`src/rtl/sd_spi_card_responder.sv`:
```
// SD card SPI-mode responder: answers CMD0/8/55/41/58 with R1/R3/R7 frames.
// Optional CRC7 command check enabled by defining SD_RESP_CRC_CHECK_EN.
module sd_spi_card_responder #(
  parameter int unsigned SYNC_STAGES       = 2,
  parameter int unsigned RESP_DELAY_BYTES  = 1,
  parameter int unsigned ACMD41_BUSY_COUNT = 2,
  parameter logic [31:0] OCR_VALUE         = 32'h00FF8000
) (
  input  logic        clk,
  input  logic        rst,
  input  logic        sd_cclk,
  input  logic        sd_cs,
  input  logic        sd_cmd,
  output logic        sd_data0,
  output logic        cmd_valid,
  output logic [5:0]  cmd_index,
  output logic [31:0] cmd_arg,
  output logic        card_ready
);

  typedef enum logic [2:0] {
    ST_HUNT   = 3'd0,
    ST_CMD    = 3'd1,
    ST_DECODE = 3'd2,
    ST_NCR    = 3'd3,
    ST_RESP   = 3'd4
  } state_t;

  localparam logic [6:0] NCR_BITS = 7'(RESP_DELAY_BYTES * 8);
  localparam logic [7:0] BUSY_MAX = 8'(ACMD41_BUSY_COUNT);

  logic [SYNC_STAGES-1:0] cclk_sync_q, cclk_sync_d;
  logic [SYNC_STAGES-1:0] cs_sync_q, cs_sync_d;
  logic [SYNC_STAGES-1:0] cmd_sync_q, cmd_sync_d;
  logic        cclk_prev_q, cclk_prev_d;
  state_t      state_q, state_d;
  logic [46:0] shreg_q, shreg_d;
  logic [5:0]  bitcnt_q, bitcnt_d;
  logic [39:0] resp_q, resp_d;
  logic [5:0]  resp_len_q, resp_len_d;
  logic [5:0]  rcnt_q, rcnt_d;
  logic [6:0]  dly_q, dly_d;
  logic        sd_data0_q, sd_data0_d;
  logic        cmd_valid_q, cmd_valid_d;
  logic [5:0]  cmd_index_q, cmd_index_d;
  logic [31:0] cmd_arg_q, cmd_arg_d;
  logic        card_ready_q, card_ready_d;
  logic        in_idle_q, in_idle_d;
  logic        acmd_q, acmd_d;
  logic [7:0]  busy_cnt_q, busy_cnt_d;

  logic        cclk_s, cs_s, cmd_s, rise_s, fall_s, crc_ok_s;
  logic [5:0]  idx_s;
  logic [31:0] arg_s;

  assign cclk_s = cclk_sync_q[SYNC_STAGES-1];
  assign cs_s   = cs_sync_q[SYNC_STAGES-1];
  assign cmd_s  = cmd_sync_q[SYNC_STAGES-1];
  assign rise_s = cclk_s & ~cclk_prev_q;
  assign fall_s = ~cclk_s & cclk_prev_q;
  // The start bit (frame[47]) is always 0, so only frame[46:0] is stored.
  assign idx_s  = shreg_q[45:40];
  assign arg_s  = shreg_q[39:8];

`ifdef SD_RESP_CRC_CHECK_EN
  function automatic logic [6:0] crc7(input logic [39:0] bits);
    logic [6:0] c;
    c = 7'd0;
    for (int i = 39; i >= 0; i--) begin
      if (c[6] ^ bits[i]) c = {c[5:0], 1'b0} ^ 7'h09;
      else                c = {c[5:0], 1'b0};
    end
    return c;
  endfunction
  assign crc_ok_s = (crc7({1'b0, shreg_q[46:8]}) == shreg_q[7:1]);
`else
  assign crc_ok_s = 1'b1;
`endif

  // Input synchronizer shift chains
  always_comb begin
    cclk_sync_d = {cclk_sync_q[SYNC_STAGES-2:0], sd_cclk};
    cs_sync_d   = {cs_sync_q[SYNC_STAGES-2:0], sd_cs};
    cmd_sync_d  = {cmd_sync_q[SYNC_STAGES-2:0], sd_cmd};
    cclk_prev_d = cclk_s;
  end

  // Frame receive / response transmit FSM and card state update
  always_comb begin
    state_d      = state_q;
    shreg_d      = shreg_q;
    bitcnt_d     = bitcnt_q;
    resp_d       = resp_q;
    resp_len_d   = resp_len_q;
    rcnt_d       = rcnt_q;
    dly_d        = dly_q;
    sd_data0_d   = sd_data0_q;
    cmd_valid_d  = 1'b0;
    cmd_index_d  = cmd_index_q;
    cmd_arg_d    = cmd_arg_q;
    card_ready_d = card_ready_q;
    in_idle_d    = in_idle_q;
    acmd_d       = acmd_q;
    busy_cnt_d   = busy_cnt_q;

    if (cs_s) begin
      state_d    = ST_HUNT;
      sd_data0_d = 1'b1;
    end else begin
      case (state_q)
        ST_HUNT: begin
          if (rise_s && !cmd_s) begin
            shreg_d  = 47'd0;
            bitcnt_d = 6'd1;
            state_d  = ST_CMD;
          end else begin
            state_d = ST_HUNT;
          end
        end
        ST_CMD: begin
          if (rise_s) begin
            if (bitcnt_q == 6'd1 && !cmd_s) begin
              state_d = ST_HUNT;
            end else begin
              shreg_d  = {shreg_q[45:0], cmd_s};
              bitcnt_d = bitcnt_q + 6'd1;
              if (bitcnt_q == 6'd47) state_d = ST_DECODE;
              else                   state_d = ST_CMD;
            end
          end else begin
            state_d = ST_CMD;
          end
        end
        ST_DECODE: begin
          cmd_valid_d = 1'b1;
          cmd_index_d = idx_s;
          cmd_arg_d   = arg_s;
          dly_d       = NCR_BITS;
          rcnt_d      = 6'd0;
          resp_len_d  = 6'd8;
          state_d     = ST_NCR;
          if (!crc_ok_s) begin
            resp_d = {4'b0000, 1'b1, 2'b00, in_idle_q, 32'd0};
          end else begin
            acmd_d = 1'b0;
            case (idx_s)
              6'd0: begin
                in_idle_d    = 1'b1;
                card_ready_d = 1'b0;
                busy_cnt_d   = 8'd0;
                resp_d       = {8'h01, 32'd0};
              end
              6'd8: begin
                resp_d     = {7'd0, in_idle_q, 8'h00, 8'h00, 4'h0,
                              (arg_s[11:8] == 4'h1) ? 4'h1 : 4'h0, arg_s[7:0]};
                resp_len_d = 6'd40;
              end
              6'd55: begin
                acmd_d = 1'b1;
                resp_d = {7'd0, in_idle_q, 32'd0};
              end
              6'd41: begin
                if (busy_cnt_q < BUSY_MAX) begin
                  busy_cnt_d = busy_cnt_q + 8'd1;
                  resp_d     = {7'd0, in_idle_q, 32'd0};
                end else begin
                  in_idle_d    = 1'b0;
                  card_ready_d = 1'b1;
                  resp_d       = 40'd0;
                end
              end
              6'd58: begin
                resp_d     = {7'd0, in_idle_q, card_ready_q, card_ready_q, OCR_VALUE[29:0]};
                resp_len_d = 6'd40;
              end
              default: begin
                resp_d = {5'd0, 1'b1, 1'b0, in_idle_q, 32'd0};
              end
            endcase
          end
        end
        ST_NCR: begin
          if (fall_s) begin
            sd_data0_d = 1'b1;
            dly_d      = dly_q - 7'd1;
            if (dly_q == 7'd1) state_d = ST_RESP;
            else               state_d = ST_NCR;
          end else begin
            state_d = ST_NCR;
          end
        end
        ST_RESP: begin
          if (fall_s) begin
            // One extra falling edge releases the line after the last bit was sampled.
            if (rcnt_q == resp_len_q) begin
              sd_data0_d = 1'b1;
              state_d    = ST_HUNT;
            end else begin
              sd_data0_d = resp_q[39];
              resp_d     = {resp_q[38:0], 1'b0};
              rcnt_d     = rcnt_q + 6'd1;
            end
          end else begin
            state_d = ST_RESP;
          end
        end
        default: begin
          state_d    = ST_HUNT;
          sd_data0_d = 1'b1;
        end
      endcase
    end
  end

  // State registers with asynchronous reset
  always_ff @(posedge clk or posedge rst) begin
    if (rst) begin
      cclk_sync_q  <= '0;
      cs_sync_q    <= '1;
      cmd_sync_q   <= '1;
      cclk_prev_q  <= 1'b0;
      state_q      <= ST_HUNT;
      shreg_q      <= 47'd0;
      bitcnt_q     <= 6'd0;
      resp_q       <= 40'd0;
      resp_len_q   <= 6'd8;
      rcnt_q       <= 6'd0;
      dly_q        <= 7'd0;
      sd_data0_q   <= 1'b1;
      cmd_valid_q  <= 1'b0;
      cmd_index_q  <= 6'd0;
      cmd_arg_q    <= 32'd0;
      card_ready_q <= 1'b0;
      in_idle_q    <= 1'b1;
      acmd_q       <= 1'b0;
      busy_cnt_q   <= 8'd0;
    end else begin
      cclk_sync_q  <= cclk_sync_d;
      cs_sync_q    <= cs_sync_d;
      cmd_sync_q   <= cmd_sync_d;
      cclk_prev_q  <= cclk_prev_d;
      state_q      <= state_d;
      shreg_q      <= shreg_d;
      bitcnt_q     <= bitcnt_d;
      resp_q       <= resp_d;
      resp_len_q   <= resp_len_d;
      rcnt_q       <= rcnt_d;
      dly_q        <= dly_d;
      sd_data0_q   <= sd_data0_d;
      cmd_valid_q  <= cmd_valid_d;
      cmd_index_q  <= cmd_index_d;
      cmd_arg_q    <= cmd_arg_d;
      card_ready_q <= card_ready_d;
      in_idle_q    <= in_idle_d;
      acmd_q       <= acmd_d;
      busy_cnt_q   <= busy_cnt_d;
    end
  end

  assign sd_data0   = sd_data0_q;
  assign cmd_valid  = cmd_valid_q;
  assign cmd_index  = cmd_index_q;
  assign cmd_arg    = cmd_arg_q;
  assign card_ready = card_ready_q;

endmodule

```
`config.mk`:
```
export PLATFORM = asap7
export DESIGN_NAME = sd_spi_card_responder
export DESIGN_NICKNAME = d
export VERILOG_FILES = /design/src/rtl/sd_spi_card_responder.sv
export SDC_FILE = /design/constraint.sdc
export NUM_CORES = 1
export LEC_CHECK = 0
export BUFFER_PORTS_ARGS = -buffer_cell BUFx2_ASAP7_75t_R
export CORE_ASPECT_RATIO = 0.7
export CORE_MARGIN = 1
export CORE_UTILIZATION = 61
export CORNER = WC
export CTS_CLUSTER_DIAMETER = 5
export CTS_CLUSTER_SIZE = 28
export DETAILED_ROUTE_END_ITERATION = 8
export PLACE_DENSITY = 0.81
export SETUP_SLACK_MARGIN = 2.0
export SYNTH_ARGS = -nofsm -noshare
export SYNTH_HDL_FRONTEND = slang
export SYNTH_SLANG_ARGS = --single-unit
```
`constraint.sdc`:
```
# times in ps, capacitances in fF
create_clock -name clk -period 1420 [get_ports clk]
set_clock_uncertainty 20 [all_clocks]
set_input_delay 71 -clock clk [delete_from_list [all_inputs] [get_ports clk]]
set_output_delay 71 -clock clk [all_outputs]
set_load 5 [all_outputs]
```
==> results of run 1 <==
==> cells in the mapped netlist <==
cell type	count	area, µm²
BUFx3	11	0.962
DFFASRHQNx1	166	62.9
INVx2	3	0.175
NAND3x2	1	0.292
NOR2x2	1	0.146
XNOR2x1	1	0.175
AND2x2	5	0.437
OAI21x1	6	0.700
BUFx12f	7	1.84
BUFx2	29	2.11
NAND3x1	1	0.160
AND4x1	54	5.51
XOR2x2	1	0.160
OR4x1	4	0.408
OA22x2	3	0.437
OR2x2	5	0.437
AO22x1	1	0.131
AO22x2	1	0.146
AO221x1	2	0.292
AOI21x1	31	3.62
BUFx4f	1	0.117
OAI22x1	23	3.35
BUFx6f	8	1.17
OA33x2	1	0.146
NAND2x1	56	4.90
AO32x1	1	0.117
INVx3	1	0.0729
OR5x1	6	0.700
OR3x1	13	1.14
AOI211x1	4	0.700
TIEHIx1	1	0.0437
AO21x1	34	2.97
OA211x2	9	1.05
OA21x2	87	8.88
XNOR2x2	3	0.481
AND3x1	11	0.962
AO21x2	38	3.88
NAND2x2	3	0.437
NOR2x1	9	0.787
AND5x1	6	0.700
AND3x4	1	0.204
INVx1	110	4.81
==> area by class of cell <==
cell class | count | area share [%]
sequential | 166 | 47.5
multi-input combinational | 422 | 33.6
tie | 166 | 5.48
inverter | 114 | 3.86
timing repair buffer | 67 | 3.76
clock buffer | 21 | 3.16
tap | 84 | 1.85
clock inverter | 11 | 0.803
==> registers in the layout (all words and copies together), names as in the netlist, 2 cells and up <==
register,flops
cmd_sync_q,2
cclk_sync_q,2
dly_q,7
shreg_q,46
cs_sync_q,2
cmd_index,6
bitcnt_q,6
resp_q,40
state_q,3
cmd_arg,32
rcnt_q,6
busy_cnt_q,8
==> cells by family (layout without fill, tap and decap cells) <==
logic type | after synthesis | in the layout | share of synthesized area (%)
AOI/OAI and AO/OA | 241 | 241 | 22.3
xor gates and xnor gates | 5 | 5 | 0.688
other | 1 | 166 | 0.0369
and+or+nand+nor | 176 | 176 | 14.5
buffers and inverters | 170 | 213 | 9.48
DFF | 166 | 166 | 53.0
==> cells in the final DEF, fill, tap and decap left out, types with 9 or more instances in the layout <==
| cell | n |
|---|---|
| AO21x1 | 32 |
| BUFx10 | 20 |
| AND3x1 | 11 |
| AO21x2 | 40 |
| NOR2x1 | 9 |
| OA211x2 | 9 |
| INVx1 | 109 |
| BUFx2 | 64 |
| TIEHIx1 | 166 |
| DFFASRHQNx1 | 166 |
| OA21x2 | 87 |
| AND4x1 | 54 |
| OR3x1 | 13 |
| AOI21x1 | 31 |
| OAI22x1 | 23 |
| NAND2x1 | 56 |
==> final timing paths <==
| kind | slack (ps) | startpoint | depth (start not counted) | endpoint |
|---|---|---|---|---|
| max | 638 | state_q[0] | 6 | resp_q[37] |
| min | 26 | rst | 4 | busy_cnt_q[7] |
| min reg2reg | 48 | cs_sync_q[0] | 1 | cs_sync_q[1] |
| max reg2reg | 638 | state_q[0] | 6 | resp_q[37] |
| max in group asynchronous | 1044 | rst | 5 | cs_sync_q[1] |
| min in group clk | 29 | sd_cclk | 5 | cclk_sync_q[0] |
==> metal layers <==
layer / GRT usage (%) / wire length, µm
M4: 3.03 / 215
M3: 19.0 / 968
M5: 2.24 / 38
M2: 24.9 / 769
M7: 0 / 0
M6: 0 / 0
==> metrics by stage <==
step                      cell area (µm²)  total power [mW]  hold slack (ps)  std cells  utilization, %
after floorplan                       126            0.0762             32.1        924               -
after global placement                126            0.0762             47.2       1005            66.9
after detailed placement              126            0.0763             48.0       1005            66.9
after CTS                             132             0.171             24.3       1051            70.2
after global routing                  132             0.175             22.7       1051            70.2
final                                 132             0.170             26.0       1051            70.2
==> critical path, stage by stage, from the launching register on <==
cell	delay [ps]
DFFASRHQNx1	143
NAND2x2	54
OR2x2	99
OA211x2	130
NOR2x2	96
BUFx2	133
OAI22x1	43
==> power breakdown <==
part	switching (mW)	total [mW]	internal, mW	leakage [nW]
clock	0.0433	0.0950	0.0516	105
combinational	0.00847	0.0120	0.00246	1030
sequential	0.00141	0.0635	0.0618	306
total	0.0532	0.170	0.116	1440
==> repair_timing <==
action | CTS | global route
resized for setup | 0 | 0
setup buffers | 0 | 0
hold buffers | 14 | 0
hold endpoints to repair | 59 | 0
==> metrics.md, run 1 <==
| Metric | Value |
|---|---|
| Outcome | `finished clean` |
| RSZ-0062 raised after global routing | `false` |
| Hpwl dp | `1270 µm` |
| F_max | `between 1000 and 1500 MHz` |
| CTS tree | `built` |
| Fill cells | `between 900 and 1000` |
| Num CTS Buffers | `17` |
| Clock latency on the worst-skew pair | `around 130 ps` |
| Crit-path max FO | `30` |
| Clock sinks | `around 170` |
| Gpl congestion | `0.552` |
| Number of H-tree levels | `4` |
| Worst setup EP type | `flip-flop` |
| Routed vias | `approximately 7700` |
| Fin. Hold Viols | `0` |
| Die Y | `between 10 and 15 µm` |
| PD cells | `around 1300 nW/µm²` |
| CP required | `1483 ps` |
| Library cells used by synthesis | `42` |
| Routed wire length | `1990 µm` |
| Vias in the first global route | `6852` |
| Nets | `about 960` |
| WP data arrival | `approximately 850 ps` |
| Starting Density | `62.9%` |
| Synth Cell Area | `between 100 and 150 µm²` |
| Max IR drop VDD | `about 0.0013 V` |
| YS warnings | `1` |
| CP Launch Type | `flip-flop` |
| Num ports | `46` |
| Max-slew headroom | `between 10% and 20%` |
| Min cycle time layout | `a little under 800 ps` |
| FF/Latch Area | `roughly 63 µm²` |
| Synth Instances | `between 700 and 800` |
| Core ar. | `189 µm²` |
| DRC | `0` |
| Leakage | `between 1000 and 1500 nW` |
| FP Rows | `42` |
| Clock buffer depth | `2` |
| Critical path type | `flip-flop to flip-flop` |
| Clock root buffer | `BUFx4` |
| Final WS setup | `between 600 and 700 ps` |
| Yosys reg bits | `166` |
| Avg Cell Area, Syn | `0.156 µm²` |
| Share of the clock period used by the worst path | `between 50 and 60%` |
| First-pass GRT wire length | `about 3300 µm` |
| Gr ovfl total | `0` |
| Area of the multi-input gates | `between 40 and 50 µm²` |
| Pin count of the biggest net entering global routing | `79` |
| Die area | `255 µm²` |
| Final setup fails | `0` |
| Post-Place Setup Slack | `between 600 and 700 ps` |
| First-pass DRT Iterations | `4` |
| Routed Antenna Nets | `0` |
| WL per Instance | `between 1.5 and 2 µm` |
| Global-route usage over all layers | `9.91%` |
| Max-Cap Viols | `0` |
| Antenna diode count | `0` |
| Final Max Slew Viols | `0` |
| Clock transition at path regs | `about 25 ps` |
| Worst-margin pin slew | `~280 ps` |
| Setup TNS | `0 ps` |
| Sequential share of the synthesized area | `a little over half` |
| PortBufs | `45` |
| Initial drt markers | `approximately 280` |
| Die Wd | `between 15 and 20 µm` |
| Vias/cell | `around 7.3` |
| HP Class | `input pin to async pin` |
| Area Growth Syn to Fin | `11.6%` |
| Share of cells above drive strength 1 | `27.4%` |
Power figures use the tool's default switching activity.
==> run 2: changes to the inputs <==
Clock period 1420 ps to 765 ps, I/O delays scaled along.
==> run 2 against run 1 <==
Compared with the run above: core utilization grew 0.42 points; first-iteration DRC count shrank 12%; worst hold slack lost 24 ps; final cell count grew 1.0%; count of clock-buffer cells in the layout shrank 1; final area grew 0.59%; clock power grew 77%; highest routed layer unchanged.
==> metrics.md, run 2 (synthesis results as in run 1) <==
| Metric | Value |
|---|---|
| Die Y | `13.7 µm (unchanged)` |
| Hold WS | `1.71 ps (-24.3 ps)` |
| Placed Area | `127 µm² (+0.53%)` |
| Share of the clock period used by the worst path | `77.3% (+22 points)` |
| Routed Antenna Nets | `0 (unchanged)` |
| Max IR drop VDD | `0.00366 V (+180%)` |
| Fin. Hold Viols | `0 (unchanged)` |
| Clock buffer depth | `2 (unchanged)` |
| Outcome | `finished clean` |
| Most used cell, CP | `AO21x2` |
| Crit-path max FO | `47 (+57%)` |
| Slowest cell delay on critical path | `142 ps (about the same)` |
| Core ar. | `189 µm² (unchanged)` |
| Gr ovfl total | `0 (unchanged)` |
| Crit-path slowest cell | `DFFASRHQNx1` |
| Critical path type | `flip-flop to flip-flop` |
| FP Rows | `42 (unchanged)` |
| Largest reg by FF count | `shreg_q` |
| Starting Density | `62.9% (unchanged)` |
| Final Max Slew Viols | `0 (unchanged)` |
| Initial drt markers | `242 (-12%)` |
| Hpwl dp | `1270 µm (+0.13%)` |
| WP data arrival | `663 ps (-183 ps)` |
| Worst setup EP type | `flip-flop` |
| CTS-repair resized insts | `0 (unchanged)` |
| Num ports | `46 (unchanged)` |
| CTS tree | `built` |
| Antenna diode count | `0 (unchanged)` |
| Area Growth Syn to Fin | `12.3%` |
| Cts hold-fix bufs | `19 (+5)` |
| Max-Cap Viols | `0 (unchanged)` |
| Gpl congestion | `0.546 (-1.0%)` |
| Clock transition at path regs | `25 ps (about the same)` |
| # Post-CTS Setup Buffers | `0 (unchanged)` |
| Leakage | `1460 nW (+1.6%)` |
| First-pass DRT Iterations | `4 (unchanged)` |
| WL per Instance | `1.81 µm (-4.7%)` |
| Clock root buffer | `BUFx4` |
| Max-slew headroom | `16.6% (+2.7 points)` |
| Worst-margin pin slew | `267 ps (-8.74 ps)` |
| FF/Latch Area | `62.9 µm² (unchanged)` |
| Most frequent cells in the layout | `DFFASRHQNx1, TIEHIx1, INVx1` |
| Vias in the first global route | `6689 (-2.4%)` |
| CP required | `836 ps (-647 ps)` |
| PortBufs | `45 (unchanged)` |
| Global-route usage over all layers | `9.51% (-0.40 points)` |
| Clock sinks | `166 (unchanged)` |
| Routed vias | `7620 (-0.82%)` |
| Fin area | `133 µm² (+0.59%)` |
| DRC | `0 (unchanged)` |
| Die Wd | `18.7 µm (unchanged)` |
| Pin count of the biggest net entering global routing | `60 (-24%)` |
| RSZ-0062 raised after global routing | `false` |
| First-pass GRT wire length | `3170 µm (-3.6%)` |
| Cell family with most CP delay | `simple AND/OR/NAND/NOR gates` |
| HP Class | `input pin to async pin` |
| Final setup fails | `0 (unchanged)` |
| Area of the multi-input gates | `44.5 µm² (unchanged)` |
| Num CTS Buffers | `17 (unchanged)` |
| Critical path, cell by cell | `INVx2, AND5x1, AO21x2, NAND2x2, AO21x2` |
| F_max | `1690 MHz (+32%)` |
| Number of H-tree levels | `4 (unchanged)` |
| CP Launch Type | `flip-flop` |
| PD cells | `2310 nW/µm² (+80%)` |
| Setup TNS | `0 ps (unchanged)` |
| Min cycle time layout | `591 ps (-191 ps)` |
| Max reg flops | `46 (unchanged)` |
| Clock latency on the worst-skew pair | `126 ps (about the same)` |
| Nets | `970 (+1.1%)` |
| Fill cells | `933 (-1.4%)` |
| Share of cells above drive strength 1 | `28.2% (+0.82 points)` |
| Die area | `255 µm² (unchanged)` |
| Vias/cell | `7.18 (-1.8%)` |
| Routed wire length | `1920 µm (-3.7%)` |
| Critical path buffer and inverter count | `1 (unchanged)` |
==> run 2: through the flow <==
stage | cells | setup WS, ps | total power [mW] | utilization (%)
final | 1062 | 174 | 0.308 | 70.7
after CTS | 1062 | 176 | 0.309 | 70.7
after floorplan | 924 | 194 | 0.140 | -
after detailed placement | 1011 | 182 | 0.141 | 67.3
after global placement | 1011 | 185 | 0.140 | 67.3
after global routing | 1062 | 154 | 0.317 | 70.7
==> run 2: report_power, final <==
group	internal (mW)	total (mW)	switching, mW
registers	0.115	0.118	0.00289
logic	0.00490	0.0215	0.0156
clock network	0.0886	0.168	0.0798
total	0.208	0.308	0.0982
==> run 2: layout make-up <==
type                            instances  area share [%]
Timing Repair Buffer                   78            4.50
Tap cell                               84            1.84
Tie cell                              166            5.45
Clock inverter                         12           0.864
Sequential cell                       166            47.2
Clock buffer                           20            2.89
Multi-Input combinational cell        422            33.4
Inverter                              114            3.86
==> run 2: worst paths after layout <==
check	cells past startpoint	from	slack [ps]	endpoint
max	5	state_q[0]	174	shreg_q[33]
min	5	rst	2	resp_len_q[5]
max reg2reg	5	state_q[0]	174	shreg_q[33]
min reg2reg	1	cs_sync_q[0]	49	cs_sync_q[1]
max in group asynchronous	6	rst	525	cmd_arg[19]
min in group clk	6	sd_cclk	25	cclk_sync_q[0]
==> run 2: worst reg2reg max path: stages (launching register included) <==
cell and delay [ps]:
DFFASRHQNx1 142, INVx2 41, AND5x1 47, AO21x2 77, NAND2x2 141, AO21x2 90
==> run 2: metal layers <==
layer	vias to the layer above	track usage [%]	wire length [µm]
M7	-	0	0
M5	0	1.94	35
M2	4298	24.2	754
M6	0	0	0
M1	2830	-	-
M4	38	2.79	203
M3	454	18.1	925
==> run 3: changes to the inputs <==
Settings changed: CORE_UTILIZATION 61 to 55, PLACE_DENSITY 0.81 to 0.78.
Clock period 765 ps to 485 ps, I/O delays scaled along.
==> run 3 against run 2 <==
Compared with the run above: first-iteration DRC count up 15%; die area up 9.5%; non-clock buffer count up 41; sequential cell count unchanged; worst hold slack better by 8.1 ps; combinational power up 79%; count of clock-buffer cells in the layout up 2; global-route usage down 0.48 points; wire length up 5.3%; sequential power up 56%; final area up 2.9%; critical path type unchanged.
==> metrics.md, run 3 (synthesis results as in run 1) <==
| Metric | Value |
|---|---|
| Outcome | `finished clean` |
| Gpl congestion | `0.549 (+0.60%)` |
| M4 Wirelength | `228 µm (+12%)` |
| Vias/cell | `7.12 (-0.82%)` |
| WL per Instance | `1.82 µm (+0.95%)` |
| Sequential power share | `38.2% (about the same)` |
| Die area | `279 µm² (+9.5%)` |
| Critical path type | `flip-flop to flip-flop` |
| Routed vias | `7885 (+3.5%)` |
| Starting Density | `55.8% (-7.1 points)` |
| Area Growth Syn to Fin | `15.5%` |
| Vias in the first global route | `6938 (+3.7%)` |
| Die Y | `14.3 µm (+4.5%)` |
| Clock sinks | `166 (unchanged)` |
| Final setup fails | `0 (unchanged)` |
| CP Launch Type | `flip-flop` |
| Crit-path max FO | `35 (-26%)` |
| Max IR drop VDD | `0.00190 V (-48%)` |
| CP required | `552 ps (-285 ps)` |
| HP Class | `input pin to flip-flop` |
| RSZ-0062 raised after global routing | `false` |
| Antenna diode count | `0 (unchanged)` |
| Net Sw Power | `0.151 mW (+54%)` |
| Largest reg by FF count | `shreg_q` |
| Initial drt markers | `278 (+15%)` |
| Global-route usage over all layers | `9.03% (-0.48 points)` |
| CTS tree | `built` |
| Clock transition at path regs | `24 ps (-2 ps)` |
| Num CTS Buffers | `17 (unchanged)` |
| Clock root buffer | `BUFx4` |
| PortBufs | `45 (unchanged)` |
| Share of the clock period used by the worst path | `97.1% (+20 points)` |
| Max-Cap Viols | `0 (unchanged)` |
| Clock buffer depth | `2 (unchanged)` |
| Clock latency on the worst-skew pair | `127 ps (about the same)` |
| Worst setup EP type | `flip-flop` |
| Die Wd | `19.6 µm (+4.7%)` |
| Nets | `1011 (+4.2%)` |
| First-pass GRT wire length | `3330 µm (+5.1%)` |
| Core ar. | `213 µm² (+13%)` |
| Max reg flops | `46 (unchanged)` |
| FP Rows | `45 (+7.1%)` |
| DRC | `0 (unchanged)` |
| Num ports | `46 (unchanged)` |
| Sw frac | `31.3% (-0.62 points)` |
| Routed wire length | `2020 µm (+5.3%)` |
| Final Max Slew Viols | `0 (unchanged)` |
| First-pass DRT Iterations | `4 (unchanged)` |
| Clk network pwr share | `53.9% (-0.8 points)` |
| Routed Antenna Nets | `0 (unchanged)` |
| F_max | `2120 MHz (+26%)` |
| Fin. Hold Viols | `0 (unchanged)` |
| WP data arrival | `538 ps (-125 ps)` |
| DRT M2 WL | `817 µm (+8.4%)` |
| Setup TNS | `0 ps (unchanged)` |
| Comb pwr share | `8.0% (+1.0 points)` |
| Min cycle time layout | `471 ps (-120 ps)` |
| Number of H-tree levels | `4 (unchanged)` |
| Total power | `0.482 mW (+57%)` |
| Worst-margin pin slew | `225 ps (-41.5 ps)` |
| Most frequent cells in the layout | `DFFASRHQNx1, TIEHIx1, INVx1` |
| Internal Pwr Total | `0.330 mW (+58%)` |
| Leakage | `1560 nW (+6.6%)` |
| Hpwl dp | `1340 µm (+5.7%)` |
| DR WL M3 | `949 µm (+2.6%)` |
| Pin count of the biggest net entering global routing | `79 (+32%)` |
| Share of cells above drive strength 1 | `31.0% (+2.8 points)` |
| Gr ovfl total | `0 (unchanged)` |
| PD cells | `3520 nW/µm² (+52%)` |
| Max-slew headroom | `29.5% (+13 points)` |
run 3: cell count changes in the layout (fill, tap and decap cells not counted), sizes merged:
| cell | change |
|---|---|
| INV | -3 |
| BUF | +43 |
run 3: what timing repair did:
action                                 in CTS  in global routing
setup buffers                               0                  1
hold buffers                               21                  0
endpoints found under the hold margin      86                  0
setup endpoints to repair                   0                  2
run 3: final timing paths:
check | startpoint | depth (start not counted) | slack (ps) | end
worst min-delay path | sd_cs | 6 | 10 | cs_sync_q[0]
min in group asynchronous | rst | 7 | 21 | sd_data0
worst max-delay path | state_q[0] | 6 | 14 | resp_q[9]
max in group asynchronous | rst | 8 | 253 | in_idle_q
worst min register to register | cmd_sync_q[0] | 1 | 49 | cmd_sync_q[1]
worst max register to register | state_q[0] | 6 | 14 | resp_q[9]
run 3: area by class of cell:
cell class / instances / area [µm²]
sequential: 166 / 62.9
tap: 90 / 2.62
clock inverter: 9 / 0.860
multi-input combinational: 422 / 44.5
timing repair buffer: 119 / 9.81
inverter: 114 / 5.16
tie: 166 / 7.26
fill: 1052 / 75.5
clock buffer: 22 / 3.97
run 3: metal layers:
metal	global-route usage (%)	part of all wire, %	vias to the layer above
M1	-	-	2912
M7	0	0	-
M3	17.0	47	531
M6	0	0	0
M4	2.97	11	50
M2	23.2	40	4392
M5	1.36	1.2	0
run 3: through the flow:
stage | utilization [%] | cell area, µm² | instances | setup WS (ps) | hold slack (ps)
finish | 64.5 | 137 | 1108 | 13.9 | 9.77
global route | 64.5 | 137 | 1108 | 2.49 | 1.36
CTS | 64.5 | 137 | 1107 | 16.0 | 3.06
detailed placement | 61.4 | 131 | 1055 | 21.9 | 11.1
global placement | 61.4 | 131 | 1055 | 28.3 | 11.1
floorplan | - | 126 | 924 | 38.0 | -14.6
run 3: power groups by stage:
stage          logic (mW)  registers (mW)  clock network (mW)
4_1_cts            0.0376           0.184               0.263
2_1_floorplan      0.0316           0.189                   0
3_3_place_gp       0.0349           0.189                   0
5_1_grt            0.0409           0.184               0.273
6_report           0.0384           0.184               0.260
3_5_place_dp       0.0350           0.189                   0
run 3: worst max-delay path: stages, from the launching register on:
cell and delay [ps]:
DFFASRHQNx1 126, NAND2x2 47, OR2x2 40, OA211x2 66, NOR2x2 28, BUFx6f 60
OAI22x1 33
